<file path="src/rtl/tl_fifo_ordered_fixer.sv">
// TileLink A/D FIFO-ordering fixer: per-source domain tracking stalls first A beats that could reorder D; zero-latency pass-through.
// A is held only by stall (never by D or ready); D is never held. Optional TL_FIFO_FIXER_PERF_EN adds perf_stall_cycles.
module tl_fifo_ordered_fixer #(
  parameter int SOURCE_W     = 5,
  parameter int ADDR_W       = 31,
  parameter int DATA_W       = 64,
  parameter int NUM_DOMAINS  = 4,
  parameter int DOMAIN_LSB   = 28,
  parameter int MAX_INFLIGHT = 7
) (
  input  logic                  clock,
  input  logic                  reset,
  input  logic                  auto_in_a_valid,
  output logic                  auto_in_a_ready,
  input  logic [2:0]            auto_in_a_bits_opcode,
  input  logic [2:0]            auto_in_a_bits_param,
  input  logic [2:0]            auto_in_a_bits_size,
  input  logic [SOURCE_W-1:0]   auto_in_a_bits_source,
  input  logic [ADDR_W-1:0]     auto_in_a_bits_address,
  input  logic [DATA_W/8-1:0]   auto_in_a_bits_mask,
  input  logic [DATA_W-1:0]     auto_in_a_bits_data,
  input  logic                  auto_in_a_bits_corrupt,
  output logic                  auto_out_a_valid,
  input  logic                  auto_out_a_ready,
  output logic [2:0]            auto_out_a_bits_opcode,
  output logic [2:0]            auto_out_a_bits_param,
  output logic [2:0]            auto_out_a_bits_size,
  output logic [SOURCE_W-1:0]   auto_out_a_bits_source,
  output logic [ADDR_W-1:0]     auto_out_a_bits_address,
  output logic [DATA_W/8-1:0]   auto_out_a_bits_mask,
  output logic [DATA_W-1:0]     auto_out_a_bits_data,
  output logic                  auto_out_a_bits_corrupt,
  input  logic                  auto_out_d_valid,
  output logic                  auto_out_d_ready,
  input  logic [2:0]            auto_out_d_bits_opcode,
  input  logic [1:0]            auto_out_d_bits_param,
  input  logic [2:0]            auto_out_d_bits_size,
  input  logic [SOURCE_W-1:0]   auto_out_d_bits_source,
  input  logic                  auto_out_d_bits_sink,
  input  logic                  auto_out_d_bits_denied,
  input  logic [DATA_W-1:0]     auto_out_d_bits_data,
  input  logic                  auto_out_d_bits_corrupt,
  output logic                  auto_in_d_valid,
  input  logic                  auto_in_d_ready,
  output logic [2:0]            auto_in_d_bits_opcode,
  output logic [1:0]            auto_in_d_bits_param,
  output logic [2:0]            auto_in_d_bits_size,
  output logic [SOURCE_W-1:0]   auto_in_d_bits_source,
  output logic                  auto_in_d_bits_sink,
  output logic                  auto_in_d_bits_denied,
  output logic [DATA_W-1:0]     auto_in_d_bits_data,
  output logic                  auto_in_d_bits_corrupt
`ifdef TL_FIFO_FIXER_PERF_EN
  ,output logic [31:0]          perf_stall_cycles
`endif
);

  localparam int LOG_BB = $clog2(DATA_W / 8);
  localparam int DOM_W  = $clog2(NUM_DOMAINS);
  localparam int CNT_W  = $clog2(MAX_INFLIGHT + 1);
  localparam int NSRC   = 1 << SOURCE_W;

  // Index of the final beat of a burst (0 for single-beat messages).
  function automatic logic [7:0] last_idx(input logic [2:0] size, input logic has_data);
    int sh;
    logic [7:0] r;
    r  = '0;
    sh = int'(size) - LOG_BB;
    if (has_data && sh > 0) r = 8'((32'd1 << sh) - 32'd1);
    return r;
  endfunction

  logic [CNT_W-1:0] cnt [NSRC];
  logic [DOM_W-1:0] dom [NSRC];
  logic [7:0]       a_beat;
  logic [7:0]       d_beat;

  logic [SOURCE_W-1:0] a_src;
  logic [SOURCE_W-1:0] d_src;
  logic [DOM_W-1:0]    a_dom;
  logic                a_first;
  logic                a_last;
  logic                d_last;
  logic                stall;
  logic                a_fire;
  logic                d_fire;
  logic                inc;
  logic                dec;
  logic                same_src;

  assign a_src   = auto_in_a_bits_source;
  assign d_src   = auto_out_d_bits_source;
  assign a_dom   = auto_in_a_bits_address[DOMAIN_LSB +: DOM_W];
  assign a_first = (a_beat == 8'd0);
  assign a_last  = (a_beat == last_idx(auto_in_a_bits_size, !auto_in_a_bits_opcode[2]));
  assign d_last  = (d_beat == last_idx(auto_out_d_bits_size, auto_out_d_bits_opcode[1:0] == 2'b01));

  // Only registered state and the A payload feed stall, so valid never depends on ready.
  assign stall = a_first &&
                 ((cnt[a_src] == CNT_W'(MAX_INFLIGHT)) ||
                  ((cnt[a_src] != '0) && (dom[a_src] != a_dom)));

  assign a_fire   = auto_in_a_valid && auto_in_a_ready;
  assign d_fire   = auto_out_d_valid && auto_in_d_ready;
  assign inc      = a_fire && a_first;
  // A response to an idle source is a protocol error and is ignored rather than wrapping.
  assign dec      = d_fire && d_last && (auto_out_d_bits_opcode != 3'd6) && (cnt[d_src] != '0);
  assign same_src = (a_src == d_src);

  always_ff @(posedge clock or negedge reset) begin
    if (!reset) begin
      a_beat <= '0;
      d_beat <= '0;
      for (int i = 0; i < NSRC; i++) begin
        cnt[i] <= '0;
        dom[i] <= '0;
      end
    end else begin
      if (a_fire) a_beat <= a_last ? 8'd0 : a_beat + 8'd1;
      if (d_fire) d_beat <= d_last ? 8'd0 : d_beat + 8'd1;
      if (inc) begin
        dom[a_src] <= a_dom;
        if (!(dec && same_src)) cnt[a_src] <= cnt[a_src] + 1'b1;
      end
      if (dec && !(inc && same_src)) cnt[d_src] <= cnt[d_src] - 1'b1;
    end
  end

`ifdef TL_FIFO_FIXER_PERF_EN
  always_ff @(posedge clock or negedge reset) begin
    if (!reset) begin
      perf_stall_cycles <= '0;
    end else if (auto_in_a_valid && stall && (perf_stall_cycles != 32'hFFFF_FFFF)) begin
      perf_stall_cycles <= perf_stall_cycles + 32'd1;
    end
  end
`endif

  assign auto_out_a_valid        = auto_in_a_valid & ~stall;
  assign auto_in_a_ready         = auto_out_a_ready & ~stall;
  assign auto_out_a_bits_opcode  = auto_in_a_bits_opcode;
  assign auto_out_a_bits_param   = auto_in_a_bits_param;
  assign auto_out_a_bits_size    = auto_in_a_bits_size;
  assign auto_out_a_bits_source  = auto_in_a_bits_source;
  assign auto_out_a_bits_address = auto_in_a_bits_address;
  assign auto_out_a_bits_mask    = auto_in_a_bits_mask;
  assign auto_out_a_bits_data    = auto_in_a_bits_data;
  assign auto_out_a_bits_corrupt = auto_in_a_bits_corrupt;

  assign auto_in_d_valid         = auto_out_d_valid;
  assign auto_out_d_ready        = auto_in_d_ready;
  assign auto_in_d_bits_opcode   = auto_out_d_bits_opcode;
  assign auto_in_d_bits_param    = auto_out_d_bits_param;
  assign auto_in_d_bits_size     = auto_out_d_bits_size;
  assign auto_in_d_bits_source   = auto_out_d_bits_source;
  assign auto_in_d_bits_sink     = auto_out_d_bits_sink;
  assign auto_in_d_bits_denied   = auto_out_d_bits_denied;
  assign auto_in_d_bits_data     = auto_out_d_bits_data;
  assign auto_in_d_bits_corrupt  = auto_out_d_bits_corrupt;

endmodule

</file>
<file path="config.mk">
export PLATFORM = ihp-sg13g2
export DESIGN_NAME = tl_fifo_ordered_fixer
export DESIGN_NICKNAME = d
export VERILOG_FILES = /design/src/rtl/tl_fifo_ordered_fixer.sv
export SDC_FILE = /design/constraint.sdc
export NUM_CORES = 1
export LEC_CHECK = 0
export ABC_AREA = 1
export BUFFER_PORTS_ARGS = -buffer_cell sg13g2_buf_2
export CORE_ASPECT_RATIO = 1.25
export CORE_MARGIN = 20
export CORE_UTILIZATION = 30
export DETAILED_ROUTE_END_ITERATION = 7
export HOLD_SLACK_MARGIN = 0.12
export PLACE_DENSITY_LB_ADDON = 0.05
export SLEW_MARGIN = 20
export SYNTH_ARGS = -nofsm -noshare
export SYNTH_HDL_FRONTEND = slang
export SYNTH_SLANG_ARGS = --single-unit
</file>
<file path="constraint.sdc">
create_clock -name clock -period 2.4 [get_ports clock]
set_input_delay 0 -clock clock [delete_from_list [all_inputs] [get_ports clock]]
set_output_delay 0 -clock clock [all_outputs]
set_load 0.01 [all_outputs]
</file>
# Word-level counts from Yosys, hierarchy flattened
# Cells that the tools add are included.
# W data, S select, Z words.
[totals]
output_inout_bits = 202
inputBits = 204
reg_bits = 176
[op_classes]
reduce_logical = 21
n_bitwise = 5
n_mux = 25
shifts = 2
n_addsub = 8
n_eq_ne = 7
n_lt_le_gt_ge = 6
[ops]
columns = ["cell", "count"]
rows = [
  ["$mux W96", 3],
  ["$bwmux W96", 2],
  ["$bwmux W64", 1],
  ["$shl A1 B32 Y8 const A", 2],
  ["$mux W8", 4],
  ["$bmux W3 S5", 2],
  ["$demux W3 S5", 2],
  ["$mux W3", 6],
  ["$add A8 B1 Y8 const B", 2],
  ["$eq A8 B8 Y1", 2],
  ["$sub A8 B1 Y8 const B", 2],
  ["$logic_and A1 B1 Y1", 15],
  ["$ge A6 B6 Y1 const B", 2],
  ["$lt A6 B1 Y1 const B", 2],
  ["$not A5 Y6", 2],
  ["$bmux W2 S5", 1],
  ["$demux W2 S5", 1],
  ["$gt A4 B1 Y1 const B", 2],
  ["$logic_not A8 Y1", 1],
  ["$sub A3 B2 Y4 const B", 2],
  ["$mux W2", 3],
  ["$reduce_bool A3 Y1", 2],
  ["$eq A5 B5 Y1", 1],
  ["$add A3 B1 Y3 const B", 1],
  ["other kinds (9)", 11],
]

# Depth between registers and ports, before layout
# Gate-level depths: netlist of the first run.
[logic_depth]
depth_word = 16
depth_mapped = 25
depth_no_buf = 22

# Worst setup path before layout of the first run
# No wires, ideal clock.
[synth_timing]
path_type = "input port to flip-flop"
startpoint = "in auto_in_a_bits_source[0]"
endpoint = "reg cnt[61] (netlist bit)"
required_time_ps = 2280
setup_ps = 120
slack_ps = 627
stages = 22
n_path_buf = 6
t_arrival_ps = 1653
path_cell_list = "buf_16 -> nand2_2 -> buf_16 -> buf_16 -> nor2b_2 -> nor2_2 -> nand2_2 -> nand2_1 -> nand2_2 -> nor2_2 -> nand2_2 -> nand3_1 -> nand3_1 -> a21oi_1 -> nand4_1 -> buf_4 -> nand3_1 -> buf_2 -> buf_4 -> nor3_1 -> nor2_1 -> nand2_2"
[synth_between]
elab_chain_len = 16
word_cells_on_any_way = 33
cone_classes = "1 x add/sub; 2 x order compare; 3 x eq/ne; 13 x mux; 3 x bitwise; 11 x reduce/logical"
[synth_rtl]
columns = ["element", "line_no", "rtl"]
rows = [
  ["from (decl)", "18", "input logic [SOURCE_W-1:0] auto_in_a_bits_source,"],
  ["parallel branches: the longest is 15 deep, another holds $add A3 B1 Y3", "--", ""],
  ["$mux W96 *", "125", "if (dec && !(inc && same_src)) cnt[d_src] <= cnt[d_src] - 1'b1;"],
  ["to (signal, indexed assignment)", "123", "if (!(dec && same_src)) cnt[a_src] <= cnt[a_src] + 1'b1;"],
  ["to (signal, indexed assignment)", "125", ""],
  ["to (decl)", "73", "logic [CNT_W-1:0] cnt [NSRC];"],
]
# Every way passes the cells marked *. The select of a mux whose other input is x is not followed.
# A chain may end at the register's enable or synchronous reset.

# Worst setup path after layout of the first run
[layout_timing]
startpoint = "reg cnt[35] (netlist bit)"
endpoint = "reg cnt[0] (netlist bit)"
[layout_between]
elab_chain_len = 15
word_cells_on_any_way = 25
cone_classes = "1 x eq/ne; 10 x mux; 2 x bitwise; 12 x reduce/logical"
[layout_rtl]
columns = ["element", "line_no", "rtl"]
rows = [
  ["$bmux W3 S5", "100, 101", ""],
  ["$mux W3 (implied by the code) (2 in series)", "100, 101", ""],
  ["$reduce_bool A3 Y1", "101", "((cnt[a_src] != '0) && (dom[a_src] != a_dom)));"],
  ["$logic_and A1 B1 Y1", "101", ""],
  ["$logic_or A1 B1 Y1", "100", "((cnt[a_src] == CNT_W'(MAX_INFLIGHT)) ||"],
  ["$logic_and A1 B1 Y1", "99", "assign stall = a_first &&"],
  ["$not A1 Y1", "140", "assign auto_in_a_ready = auto_out_a_ready & ~stall;"],
  ["$and A1 B1 Y1", "140", ""],
  ["$logic_and A1 B1 Y1", "103", "assign a_fire = auto_in_a_valid && auto_in_a_ready;"],
  ["$logic_and A1 B1 Y1", "105", "assign inc = a_fire && a_first;"],
  ["$logic_and A1 B1 Y1", "125", ""],
  ["$logic_not A1 Y1", "125", ""],
  ["$logic_and A1 B1 Y1", "125", ""],
  ["$mux W96 *", "125", ""],
]
# Mark *: on every way between the ends. The rest lies on a longest branch, timed or not. The select of a mux whose other input is x is not followed.

==> impl_summary.log, run 1 <==
INFO  metric min_path_cells = 2
INFO  metric cts_tree = built
INFO  metric ys.warnings.count = 1
INFO  metric dieArea = 104000 sq um
INFO  metric flow.area_growth_from_synthesis = 25.7%
INFO  metric seqCellArea = about 8600 sq um
INFO  metric cp_data_required_time = 2.59 ns
INFO  metric synth_largest_type_area_fraction = 36.1%
INFO  metric drt-vias-per-instance = just over 6
INFO  metric syn_avg_cell_area = 13.2 sq um
INFO  metric tapCellCount = 0
INFO  metric fillerInstances = around 5000
INFO  metric worst_skew_pair.late_latency = just over 0.3 ns
INFO  metric final-hold-violation-count = 0
INFO  metric layout.cells.most_common_list = nor2_1, buf_1, dlygate4sd3_1, nand2_1, dfrbpq_1
INFO  metric final_net_count = between 2000 and 2500
INFO  metric gr-total-overflow = 0
INFO  metric worstRegToRegCells = 19
INFO  metric ant_nets = 0
INFO  metric drt-initial-drc-count = approximately 570
INFO  metric insertedDiodeCount = 0
INFO  metric timing.critical_path.to_type = flop
INFO  metric layout_min_cycle_time = roughly 2.3 ns
INFO  metric synthesized_flop_and_latch_total = 176
INFO  metric slack_of_the_worst_reg_to_reg_path = ~0.11 ns
INFO  metric dpl.hpwl = around 59000 um
INFO  metric tightestPinTransition = between 0.3 and 0.4 ns
INFO  metric post_layout_nonfiller_instances = roughly 2100
INFO  metric post_synth_instance_area = ~24000 sq um
INFO  metric dieWidth = 292 um
INFO  metric number_of_sinks_driven_by_the_clock_tree = about 180
INFO  metric synthCells = around 1800
INFO  metric setup_tns = 0 ns
INFO  metric dp_cells = ~1900
INFO  metric grt_max_degree = 17
INFO  metric clock_tree.htree_level_count = 5
INFO  metric route.detailed.drc = 0
INFO  metric maxCapViolations = 0
INFO  metric finalWeightedCongestion = 0.513
INFO  metric route.vias.total = around 13000
INFO  metric ioPinCount = a little over 400
INFO  metric arrival = about 2.5 ns
INFO  metric max_stage_delay = 0.32 ns
INFO  metric cts.clk_slew.worst_paths = ~0.020 ns
INFO  metric regToRegStartpoint = cnt[35]$_DFF_PN0_
INFO  metric min-delay-start = auto_in_a_bits_size[2]
INFO  metric final.period_utilization = between 90% and 100%
INFO  metric classification_of_the_worst_slack_hold_path = in2out
INFO  metric multi_input_comb_area = ~12000 sq um
INFO  metric timing.critical_path.fanout_max = 8
INFO  metric critical_path.slowest_cell = nand3_1
INFO  metric pwr_density_cell = approximately 330 nW/um^2
INFO  metric core_area = about 78000 sq um
INFO  metric die_height = around 360 um
INFO  metric drv_slew = 0
INFO  metric total_routed_wirelength = between 80000 and 90000 um
INFO  metric failed_checks = max-fanout violations
INFO  metric worst_clock_skew = 0.0189 ns
INFO  metric grt.total_usage = roughly a tenth
INFO  metric max-clock-path-buffers = 3
INFO  metric wire_per_inst = between 30 and 40 um
INFO  metric core.rowCount = 82
INFO  metric worst-path-buf-inv = 4
INFO  metric final.hold.worst_slack = 0.134 ns
INFO  metric power_leakage = approximately 3200 nW
INFO  metric worst_slew_margin_rel = roughly 84%
INFO  metric cts_root_buffer = buf_16
INFO  metric critical_path.cell_chain = inv_1 -> nor3_1 -> nor2_1 -> nand2_1 -> nand2_1 -> nand2_2 -> nor2_2 -> nand2_2 -> nand3_1 -> nand3_1 -> a21oi_1 -> nand4_1 -> buf_8 -> buf_8 -> nand3_1 -> buf_2 -> nor3_1 -> nor2b_1 -> nand2_1
INFO  metric max_frequency = about 440 MHz
INFO  metric worst_ir_drop_vdd = 4.76 mV
INFO  metric grt_first_pass_wirelength = around 120000 um
INFO  metric number_of_distinct_library_cells_after_synthesis = 31
INFO  metric synth_top_cell_by_area = dfrbpq_1
INFO  metric tritoncts.num_buffers = 49
INFO  metric hold_path_end = auto_out_a_bits_size[2]
INFO  metric synth_area_leaders = dfrbpq_1, nor2_1, buf_1, nand3_1, nand2_1
INFO  metric setup_viol = 0
INFO  metric grt_pass1_vias = roughly 14000
INFO  metric criticalPathCategory = reg2reg
INFO  metric antenna_found_initial = 0
INFO  metric most_frequent_standard_cell_in_the_layout_excluding_fill_and_tap_cells = nor2_1
INFO  metric fanout_violations = 1
INFO  metric numPortBuffers = 53
INFO  metric drtPass1Iterations = 4
INFO  metric post_route_cells_drive_above_1_share = 25.2%
INFO  metric critPathTopFamily = simple AND/OR/NAND/NOR gates
INFO  metric start_kind = flop
INFO  metric postSynthNetCount = around 2000
INFO  metric worstReg2RegEnd = cnt[0]$_DFF_PN0_
INFO  metric synth.yosys.seq_area_share = between 30% and 40%
INFO  metric outcome = finished with violations
INFO  metric floorplan.initialDensity = 30.6%
==> worst max-delay path by stage <==
stage / cells past startpoint / endpoint / startpoint
floorplan: 22 / cnt[61]$_DFF_PN0_ / auto_in_a_bits_source[0]
global placement: 16 / cnt[66]$_DFF_PN0_ / auto_out_d_bits_source[1]
detailed placement: 20 / cnt[64]$_DFF_PN0_ / auto_out_d_bits_source[1]
CTS: 21 / cnt[64]$_DFF_PN0_ / cnt[55]$_DFF_PN0_
global route: 21 / cnt[32]$_DFF_PN0_ / cnt[58]$_DFF_PN0_
finish: 19 / cnt[0]$_DFF_PN0_ / cnt[35]$_DFF_PN0_
==> flip-flops by register name (all words and copies together) (netlist names) <==
name	flops
a_beat	8
cnt	96
d_beat	8
dom	64
==> Yosys cell counts, drive strengths merged <==
| master | count |
|---|---|
| nor2 | 315 |
| buf | 300 |
| nand2 | 281 |
| dfrbpq | 176 |
| nor2b | 156 |
| nand3 | 149 |
| a21oi | 120 |
| nor3 | 118 |
| inv | 64 |
| a22oi | 51 |
| nand4 | 26 |
| o21ai | 13 |
| xnor2 | 12 |
| nor4 | 8 |
| nand3b | 6 |
| and2 | 4 |
| nand2b | 3 |
| xor2 | 3 |
| and3 | 2 |
| a221oi | 1 |
==> worst reg2reg max path, stage by stage, from the launching register on <==
cell	delay, ns
dfrbpq_1	0.22
inv_1	0.08
nor3_1	0.18
nor2_1	0.08
nand2_1	0.09
nand2_1	0.08
nand2_2	0.05
nor2_2	0.05
nand2_2	0.05
nand3_1	0.10
nand3_1	0.09
a21oi_1	0.10
nand4_1	0.08
buf_8	0.11
buf_8	0.08
nand3_1	0.32
buf_2	0.21
nor3_1	0.12
nor2b_1	0.06
nand2_1	0.03
==> power by group <==
part           internal (mW)  switching (mW)
registers               4.42           0.151
logic                  0.576           0.667
clock network           2.98            1.22
total                   7.97            2.04
==> area by class of cell <==
cell class	instances	share of cell area, %
multi-input combinational	1268	39.3
sequential	176	28.7
timing repair buffer	569	23.0
clock buffer	49	7.40
inverter	64	1.27
clock inverter	16	0.290
==> metal layers <==
| metal | GRT usage [%] | routed length (um) | vias to the layer above | part of all wire [%] |
|---|---|---|---|---|
| Metal1 | - | - | 6527 | - |
| Metal2 | 24.9 | 43000 | 6250 | 52 |
| Metal3 | 16.8 | 37900 | 215 | 46 |
| Metal4 | 0.0861 | 1750 | 6 | 2.1 |
| Metal5 | 0 | 20 | - | 0.024 |
==> what timing repair did <==
action	in CTS	in global routing
gates resized for setup	0	8
hold buffers	186	0
setup buffers	0	5
setup endpoints to repair	0	47
endpoints found under the hold margin	204	0
==> cell families (layout without fill, tap and decap cells) <==
family	count (synthesis)	in the layout	synth area share (%)
compound gates	185	185	7.86
xor+xnor	15	15	0.911
buf+inv	364	698	14.6
flops	176	176	36.1
simple gates	1068	1068	40.6
==> stage by stage <==
stage | power, mW | worst slack (ns) | area [sq um] | utilization [%]
floorplan | 5.32 | 0.627 | 23900 | -
global placement | 5.61 | -0.0400 | 24600 | 31.5
detailed placement | 5.60 | -0.0562 | 24600 | 31.5
CTS | 10.1 | 0.0602 | 30000 | 38.4
global route | 10.4 | -0.0150 | 30000 | 38.5
finish | 10.0 | 0.113 | 30000 | 38.5
(Power assumes the default switching activity.)
==> run 2: changes to the inputs <==
--- a/config.mk
+++ b/config.mk
@@ -13,6 +13,7 @@
 export DETAILED_ROUTE_END_ITERATION = 7
 export HOLD_SLACK_MARGIN = 0.12
 export PLACE_DENSITY_LB_ADDON = 0.05
+export RECOVER_POWER = 100
 export SLEW_MARGIN = 20
 export SYNTH_ARGS = -nofsm -noshare
 export SYNTH_HDL_FRONTEND = slang
==> run 2 against run 1 <==
Against the previous run: the flow still finishes with violations (max-fanout violations); global-route usage is the same; flip-flop and latch count is the same; power barely moved; final cell count unchanged; sequential share of layout area up 0.12 points; hold slack improved by 0.011 ns; worst setup slack got worse by 0.014 ns; critical path type unchanged.
==> impl_summary.log, run 2 (synthesis gave the netlist of run 1 again) <==
INFO  metric outcome = finished with violations
INFO  metric failed_checks = max-fanout violations
INFO  metric setup_tns = 0 ns (unchanged)
INFO  metric drv_slew = 0 (unchanged)
INFO  metric antenna_found_initial = 0 (unchanged)
INFO  metric post_layout_nonfiller_instances = 2142 (unchanged)
INFO  metric final_net_count = 2332 (unchanged)
INFO  metric route.layer.metal2.wl = 42800 um (-0.33%)
INFO  metric timing.critical_path.fanout_max = 8 (unchanged)
INFO  metric drt-initial-drc-count = 646 (+13%)
INFO  metric largest_register = cnt
INFO  metric wire_per_inst = 38.6 um (about the same)
INFO  metric worst_skew_pair.late_latency = 0.31 ns (about the same)
INFO  metric total_routed_wirelength = 82600 um (about the same)
INFO  metric timing.critical_path.to_type = flop
INFO  metric dpl.hpwl = 58900 um (unchanged)
INFO  metric criticalPathCategory = reg2reg
INFO  metric cp_data_required_time = 2.59 ns (about the same)
INFO  metric max-clock-path-buffers = 3 (unchanged)
INFO  metric classification_of_the_worst_slack_hold_path = in2out
INFO  metric setup_viol = 0 (unchanged)
INFO  metric ant_nets = 0 (unchanged)
INFO  metric most_frequent_standard_cell_in_the_layout_excluding_fill_and_tap_cells = nor2_1
INFO  metric numPortBuffers = 53 (unchanged)
INFO  metric grt_max_degree = 17 (unchanged)
INFO  metric grt_pass1_vias = 13600 (unchanged)
INFO  metric die_height = 356 um (unchanged)
INFO  metric tightestPinTransition = 0.406 ns (+0.0138 ns)
INFO  metric final_core_util = 38.3% (-0.16 points)
INFO  metric slack_of_the_worst_reg_to_reg_path = 0.1 ns (about the same)
INFO  metric critPathTopFamily = simple AND/OR/NAND/NOR gates
INFO  metric finalWeightedCongestion = 0.513 (unchanged)
INFO  metric route.detailed.drc = 0 (unchanged)
INFO  metric route.vias.total = 13000 (+0.22%)
INFO  metric worst-path-buf-inv = 4 (unchanged)
INFO  metric final.hold.worst_slack = 0.145 ns (+0.0112 ns)
INFO  metric gr-total-overflow = 0 (unchanged)
INFO  metric pwr_density_cell = 335 nW/um^2 (+0.34%)
INFO  metric critical_path.slowest_cell = nand3_1
INFO  metric maxCapViolations = 0 (unchanged)
INFO  metric dp_cells = 1886 (unchanged)
INFO  metric cts_tree = built
INFO  metric ioPinCount = 406 (unchanged)
INFO  metric cts.clk_slew.worst_paths = 0.02 ns (about the same)
INFO  metric setup_slack = 0.0992 ns (-0.0141 ns)
INFO  metric worst_path_most_repeated_cell = nand2_1
INFO  metric number_of_sinks_driven_by_the_clock_tree = 176 (unchanged)
INFO  metric worst_ir_drop_vdd = 4.74 mV (-0.53%)
INFO  metric tapCellCount = 0 (unchanged)
INFO  metric dieArea = 104000 sq um (unchanged)
INFO  metric grt.total_usage = 10.3% (unchanged)
INFO  metric post_route_cells_drive_above_1_share = 23.2% (-1.9 points)
INFO  metric power_leakage = 3210 nW (about the same)
INFO  metric layout.cells.most_common_list = nor2_1, buf_1, dlygate4sd3_1, nand2_1, dfrbpq_1
INFO  metric grt_first_pass_wirelength = 115000 um (unchanged)
INFO  metric insertedDiodeCount = 0 (unchanged)
INFO  metric core.rowCount = 82 (unchanged)
INFO  metric wl_metal3 = 37900 um (+0.11%)
INFO  metric floorplan.initialDensity = 30.6% (unchanged)
INFO  metric cts_root_buffer = buf_16
INFO  metric worst_slew_margin_rel = 83.8% (-0.55 points)
INFO  metric largest_register_ffs = 96 (unchanged)
INFO  metric core_area = 78100 sq um (unchanged)
INFO  metric largest_registers = cnt (96), dom (64)
INFO  metric dieWidth = 292 um (unchanged)
INFO  metric flow.area_growth_from_synthesis = 25.2%
INFO  metric layout_min_cycle_time = 2.30 ns (+0.0141 ns)
INFO  metric max_stage_delay = 0.32 ns (about the same)
INFO  metric tritoncts.num_buffers = 49 (unchanged)
INFO  metric worst_clock_skew = 0.0185 ns (-0.000450 ns)
INFO  metric fanout_violations = 1 (unchanged)
INFO  metric start_kind = flop
INFO  metric metal4_length = 1900 um (+8.6%)
INFO  metric setup_slack_after_placement = -0.0562 ns (unchanged)
INFO  metric arrival = 2.50 ns (+0.02 ns)
INFO  metric final.period_utilization = 95.9% (+0.59 points)
INFO  metric clock_tree.htree_level_count = 5 (unchanged)
INFO  metric final-hold-violation-count = 0 (unchanged)
INFO  metric drtPass1Iterations = 4 (unchanged)
INFO  metric critical_path.cell_chain = inv_1 -> nor3_1 -> nor2_1 -> nand2_1 -> nand2_1 -> nand2_1 -> nor2_2 -> nand2_2 -> nand3_1 -> nand3_1 -> a21oi_1 -> nand4_1 -> buf_8 -> buf_8 -> nand3_1 -> buf_2 -> nor3_1 -> nor2b_1 -> nand2_1
INFO  metric max_frequency = 435 MHz (-0.61%)
INFO  metric drt-vias-per-instance = 6.08 (+0.22%)
-- run 2: cell count changes in the layout (fill, tap and decap cells not counted) --
cell | previous run | this run
nand2_2 | 103 | 100
buf_4 | 51 | 45
nor2_2 | 81 | 75
buf_2 | 109 | 83
nand2_1 | 178 | 181
buf_1 | 191 | 223
nor2_1 | 234 | 240
-- run 2: what timing repair did --
item,in CTS,in global routing
endpoints found under the setup margin,0,47
hold buffers,186,0
resized for setup,0,8
setup buffers,0,5
hold endpoints to repair,204,0
-- run 2: report_power, final --
part | internal [mW] | switching (mW)
clock network | 2.98 | 1.22
logic | 0.571 | 0.665
registers | 4.42 | 0.152
total | 7.97 | 2.04
-- run 2: path summary, 6_finish.rpt --
check | start | cells past startpoint | endpoint
setup reg to reg | cnt[35]$_DFF_PN0_ | 19 | cnt[0]$_DFF_PN0_
max in group asynchronous | reset | 6 | cnt[32]$_DFF_PN0_
hold reg to reg | a_beat[7]$_DFFE_PN0P_ | 1 | a_beat[7]$_DFFE_PN0P_
setup / recovery | cnt[35]$_DFF_PN0_ | 19 | cnt[0]$_DFF_PN0_
min in group asynchronous | reset | 2 | cnt[35]$_DFF_PN0_
hold / removal | auto_in_a_bits_size[2] | 2 | auto_out_a_bits_size[2]
-- run 2: worst reg2reg max path: stages (launching register included) --
cell,delay (ns)
dfrbpq_1,0.22
inv_1,0.07
nor3_1,0.18
nor2_1,0.08
nand2_1,0.09
nand2_1,0.08
nand2_1,0.07
nor2_2,0.05
nand2_2,0.05
nand3_1,0.10
nand3_1,0.09
a21oi_1,0.11
nand4_1,0.08
buf_8,0.10
buf_8,0.08
nand3_1,0.32
buf_2,0.21
nor3_1,0.12
nor2b_1,0.06
nand2_1,0.03
-- run 2: layout make-up --
cell class	count	area [sq um]
Timing Repair Buffer	569	6820
Inverter	64	383
Sequential cell	176	8630
Multi-Input combinational cell	1268	11800
Clock inverter	16	87.1
Clock buffer	49	2220
Fill cell	5078	48200
-- run 2: per-stage QoR --
step | power (mW) | area, sq um
floorplan | 5.32 | 23900
global placement | 5.61 | 24600
detailed placement | 5.60 | 24600
CTS | 10.1 | 30000
global route | 10.4 | 29900
finish | 10.0 | 29900
-- run 2: routing by layer --
| metal | share of wire [%] | global-route usage (%) |
|---|---|---|
| Metal5 | 0.023 | 0 |
| Metal4 | 2.3 | 0.0861 |
| Metal3 | 46 | 16.8 |
| Metal2 | 52 | 24.9 |
==> run 3: changes to the inputs <==
--- a/config.mk
+++ b/config.mk
@@ -8,7 +8,6 @@
 export ABC_AREA = 1
 export BUFFER_PORTS_ARGS = -buffer_cell sg13g2_buf_2
 export CORE_ASPECT_RATIO = 1.25
-export CORE_MARGIN = 20
 export CORE_UTILIZATION = 30
 export DETAILED_ROUTE_END_ITERATION = 7
 export HOLD_SLACK_MARGIN = 0.12
==> run 3 against run 2 <==
Against the previous run: the flow still finishes with violations (max-fanout violations); clock skew decreased by 0.010 ns; global-route usage increased by 0.39 points; cell area decreased by 0.49%; fmax increased by 6.1%; non-clock buffer count decreased by 28; sequential share of layout area increased by 0.13 points; worst setup slack improved by 0.13 ns; largest cell class unchanged.
==> impl_summary.log, run 3 (synthesis gave the netlist of run 1 again) <==
INFO  metric layout.cells.most_common_list = nor2_1, buf_1, nand2_1, dlygate4sd3_1, dfrbpq_1
INFO  metric maxCapViolations = 0 (unchanged)
INFO  metric pwr_density_cell = 336 nW/um^2 (+0.55%)
INFO  metric slack_of_the_worst_reg_to_reg_path = 0.23 ns (+0.13 ns)
INFO  metric route.detailed.drc = 0 (unchanged)
INFO  metric largest_register = cnt
INFO  metric max_stage_delay = 0.30 ns (-0.02 ns)
INFO  metric worst_ir_drop_vdd = 7.61 mV (+61%)
INFO  metric drv_slew = 0 (unchanged)
INFO  metric worstReg2RegEnd = cnt[47]$_DFF_PN0_
INFO  metric worst_slew_margin_rel = 84.5% (+0.72 points)
INFO  metric final_net_count = 2304 (-1.2%)
INFO  metric core.rowCount = 83 (+1.2%)
INFO  metric setup_slack = 0.232 ns (+0.133 ns)
INFO  metric multi_input_comb_area = 11800 sq um (-0.19%)
INFO  metric outcome = finished with violations
INFO  metric ioPinCount = 406 (unchanged)
INFO  metric layout_min_cycle_time = 2.17 ns (-0.133 ns)
INFO  metric antenna_found_initial = 0 (unchanged)
INFO  metric start_kind = flop
INFO  metric tightestPinTransition = 0.388 ns (-0.0179 ns)
INFO  metric dpl.hpwl = 59100 um (+0.30%)
INFO  metric failed_checks = max-fanout violations
INFO  metric max-clock-path-buffers = 3 (unchanged)
INFO  metric min-delay-start = auto_in_a_bits_opcode[2]
INFO  metric setup_viol = 0 (unchanged)
INFO  metric timing.critical_path.fanout_max = 7 (-1)
INFO  metric grt_max_degree = 17 (unchanged)
INFO  metric drtPass1Iterations = 5 (+1)
INFO  metric gr-total-overflow = 0 (unchanged)
INFO  metric total_routed_wirelength = 82200 um (-0.58%)
INFO  metric wire_per_inst = 38.9 um (+0.73%)
INFO  metric setup_slack_after_placement = -0.128 ns (-0.0715 ns)
INFO  metric post_route_cells_drive_above_1_share = 22.4% (-0.87 points)
INFO  metric post_dp_cell_area = 24600 sq um (about the same)
INFO  metric classification_of_the_worst_slack_hold_path = in2out
INFO  metric worst_skew_pair.late_latency = 0.31 ns (about the same)
INFO  metric max_frequency = 461 MHz (+6.1%)
INFO  metric fanout_violations = 1 (unchanged)
INFO  metric power_leakage = 3280 nW (+2.2%)
INFO  metric min_path_cells = 2 (unchanged)
INFO  metric worst_path_most_repeated_cell = nand2_1
INFO  metric most_frequent_standard_cell_in_the_layout_excluding_fill_and_tap_cells = nor2_1
INFO  metric setup_tns = 0 ns (unchanged)
INFO  metric criticalPathCategory = reg2reg
INFO  metric cts.clk_slew.worst_paths = 0.02 ns (about the same)
INFO  metric cts_tree = built
INFO  metric critical_path.cell_chain = nor2b_1 -> a21oi_2 -> nand2_1 -> nand2_1 -> nand2_2 -> nor2_2 -> nand2_2 -> buf_1 -> nand2_1 -> xnor2_1 -> buf_1 -> nand3_1 -> nor2b_1 -> nand2_1
INFO  metric grt.total_usage = 10.6% (+0.39 points)
INFO  metric drt-vias-per-instance = 6.15 (+1.1%)
INFO  metric drt-initial-drc-count = 707 (+9.4%)
INFO  metric critical_path.slowest_cell = buf_1
INFO  metric fillerInstances = 5141 (+1.2%)
INFO  metric dieWidth = 287 um (-1.7%)
INFO  metric arrival = 2.35 ns (-0.15 ns)
INFO  metric timing.critical_path.to_type = flop
INFO  metric flow.area_growth_from_synthesis = 24.6%
INFO  metric largest_register_ffs = 96 (unchanged)
INFO  metric worstRegToRegCells = 14 (-5)
INFO  metric grt_pass1_vias = 13500 (-0.84%)
INFO  metric number_of_sinks_driven_by_the_clock_tree = 176 (unchanged)
INFO  metric final.period_utilization = 90.3% (-5.5 points)
INFO  metric clock_tree.htree_level_count = 5 (unchanged)
INFO  metric seqCellArea = 8620 sq um (about the same)
INFO  metric regToRegStartpoint = cnt[24]$_DFF_PN0_
INFO  metric largest_registers = cnt (96), dom (64)
INFO  metric route.vias.total = 13000 (-0.21%)
INFO  metric post-route-cell-area = 29800 sq um (-0.49%)
INFO  metric grt_first_pass_wirelength = 116000 um (+0.55%)
INFO  metric final-hold-violation-count = 0 (unchanged)
INFO  metric tritoncts.num_buffers = 49 (unchanged)
INFO  metric dieArea = 101000 sq um (-3.1%)
INFO  metric worst_clock_skew = 0.00840 ns (-0.0101 ns)
INFO  metric setup.worst_path.start = cnt[24]$_DFF_PN0_
INFO  metric cp_data_required_time = 2.59 ns (about the same)
INFO  metric core_area = 79100 sq um (+1.2%)
INFO  metric ant_nets = 0 (unchanged)
INFO  metric finalWeightedCongestion = 0.517 (+0.74%)
INFO  metric floorplan.initialDensity = 30.2% (-0.37 points)
INFO  metric numPortBuffers = 53 (unchanged)
INFO  metric insertedDiodeCount = 0 (unchanged)
INFO  metric hold_path_end = auto_out_a_bits_opcode[2]
INFO  metric report.power.total = 10.0 mW (about the same)
INFO  metric die_height = 351 um (-1.4%)
INFO  metric cts_root_buffer = buf_16
INFO  metric tapCellCount = 0 (unchanged)
## run 3: cell count changes in the layout (fill, tap and decap cells not counted), sizes merged
cell / delta
buf: -27
dlygate4sd3: -1
## run 3: area by class of cell
class | count | area share (%)
Multi-Input combinational cell | 1268 | 39.5
Inverter | 64 | 1.30
Clock buffer | 49 | 7.47
Clock inverter | 16 | 0.293
Sequential cell | 176 | 29.0
Timing Repair Buffer | 541 | 22.5
## run 3: worst max path at each step
stage                                   end
final                     cnt[47]$_DFF_PN0_
after global routing      cnt[33]$_DFF_PN0_
after CTS                 cnt[44]$_DFF_PN0_
after detailed placement  cnt[73]$_DFF_PN0_
after global placement    cnt[73]$_DFF_PN0_
after floorplan           cnt[61]$_DFF_PN0_
## run 3: per-layer routing
metal / share of wire (%) / wire length (um) / track usage (%) / up-vias
Metal5: 0.0024 / 2 / 0 / -
Metal4: 2.6 / 2160 / 0.168 / 2
Metal3: 44 / 36000 / 16.9 / 259
Metal2: 54 / 44000 / 26.4 / 6253
Metal1: - / - / - / 6485
## run 3: worst max-delay path, delay by kind of cell, from the launching register on
family	cells	cell delay, ns
compound gates	1	0.04
xor+xnor	1	0.24
buf+inv	2	0.55
flops	1	0.21
simple gates	10	1.01
## run 3: power breakdown
| group | internal, mW | switching [mW] | total (mW) |
|---|---|---|---|
| clock | 2.98 | 1.20 | 4.18 |
| combinational | 0.581 | 0.675 | 1.26 |
| sequential | 4.42 | 0.159 | 4.58 |
## run 3: through the flow
stage / hold slack [ns] / util, % / cells
final: 0.140 / 37.6 / 2114
after global routing: 0.150 / 37.6 / 2114
after CTS: 0.122 / 37.9 / 2114
after detailed placement: 0.0000401 / 31.2 / 1864
after global placement: 0.0000401 / 31.2 / 1864
after floorplan: 0.0669 / - / 1808
## run 3: repair_timing
action | 4_1_cts | 5_1_grt
setup buffers | 0 | 0
setup endpoints to repair | 0 | 60
resized for setup | 0 | 6
endpoints found under the hold margin | 189 | 0
hold buffers | 185 | 0
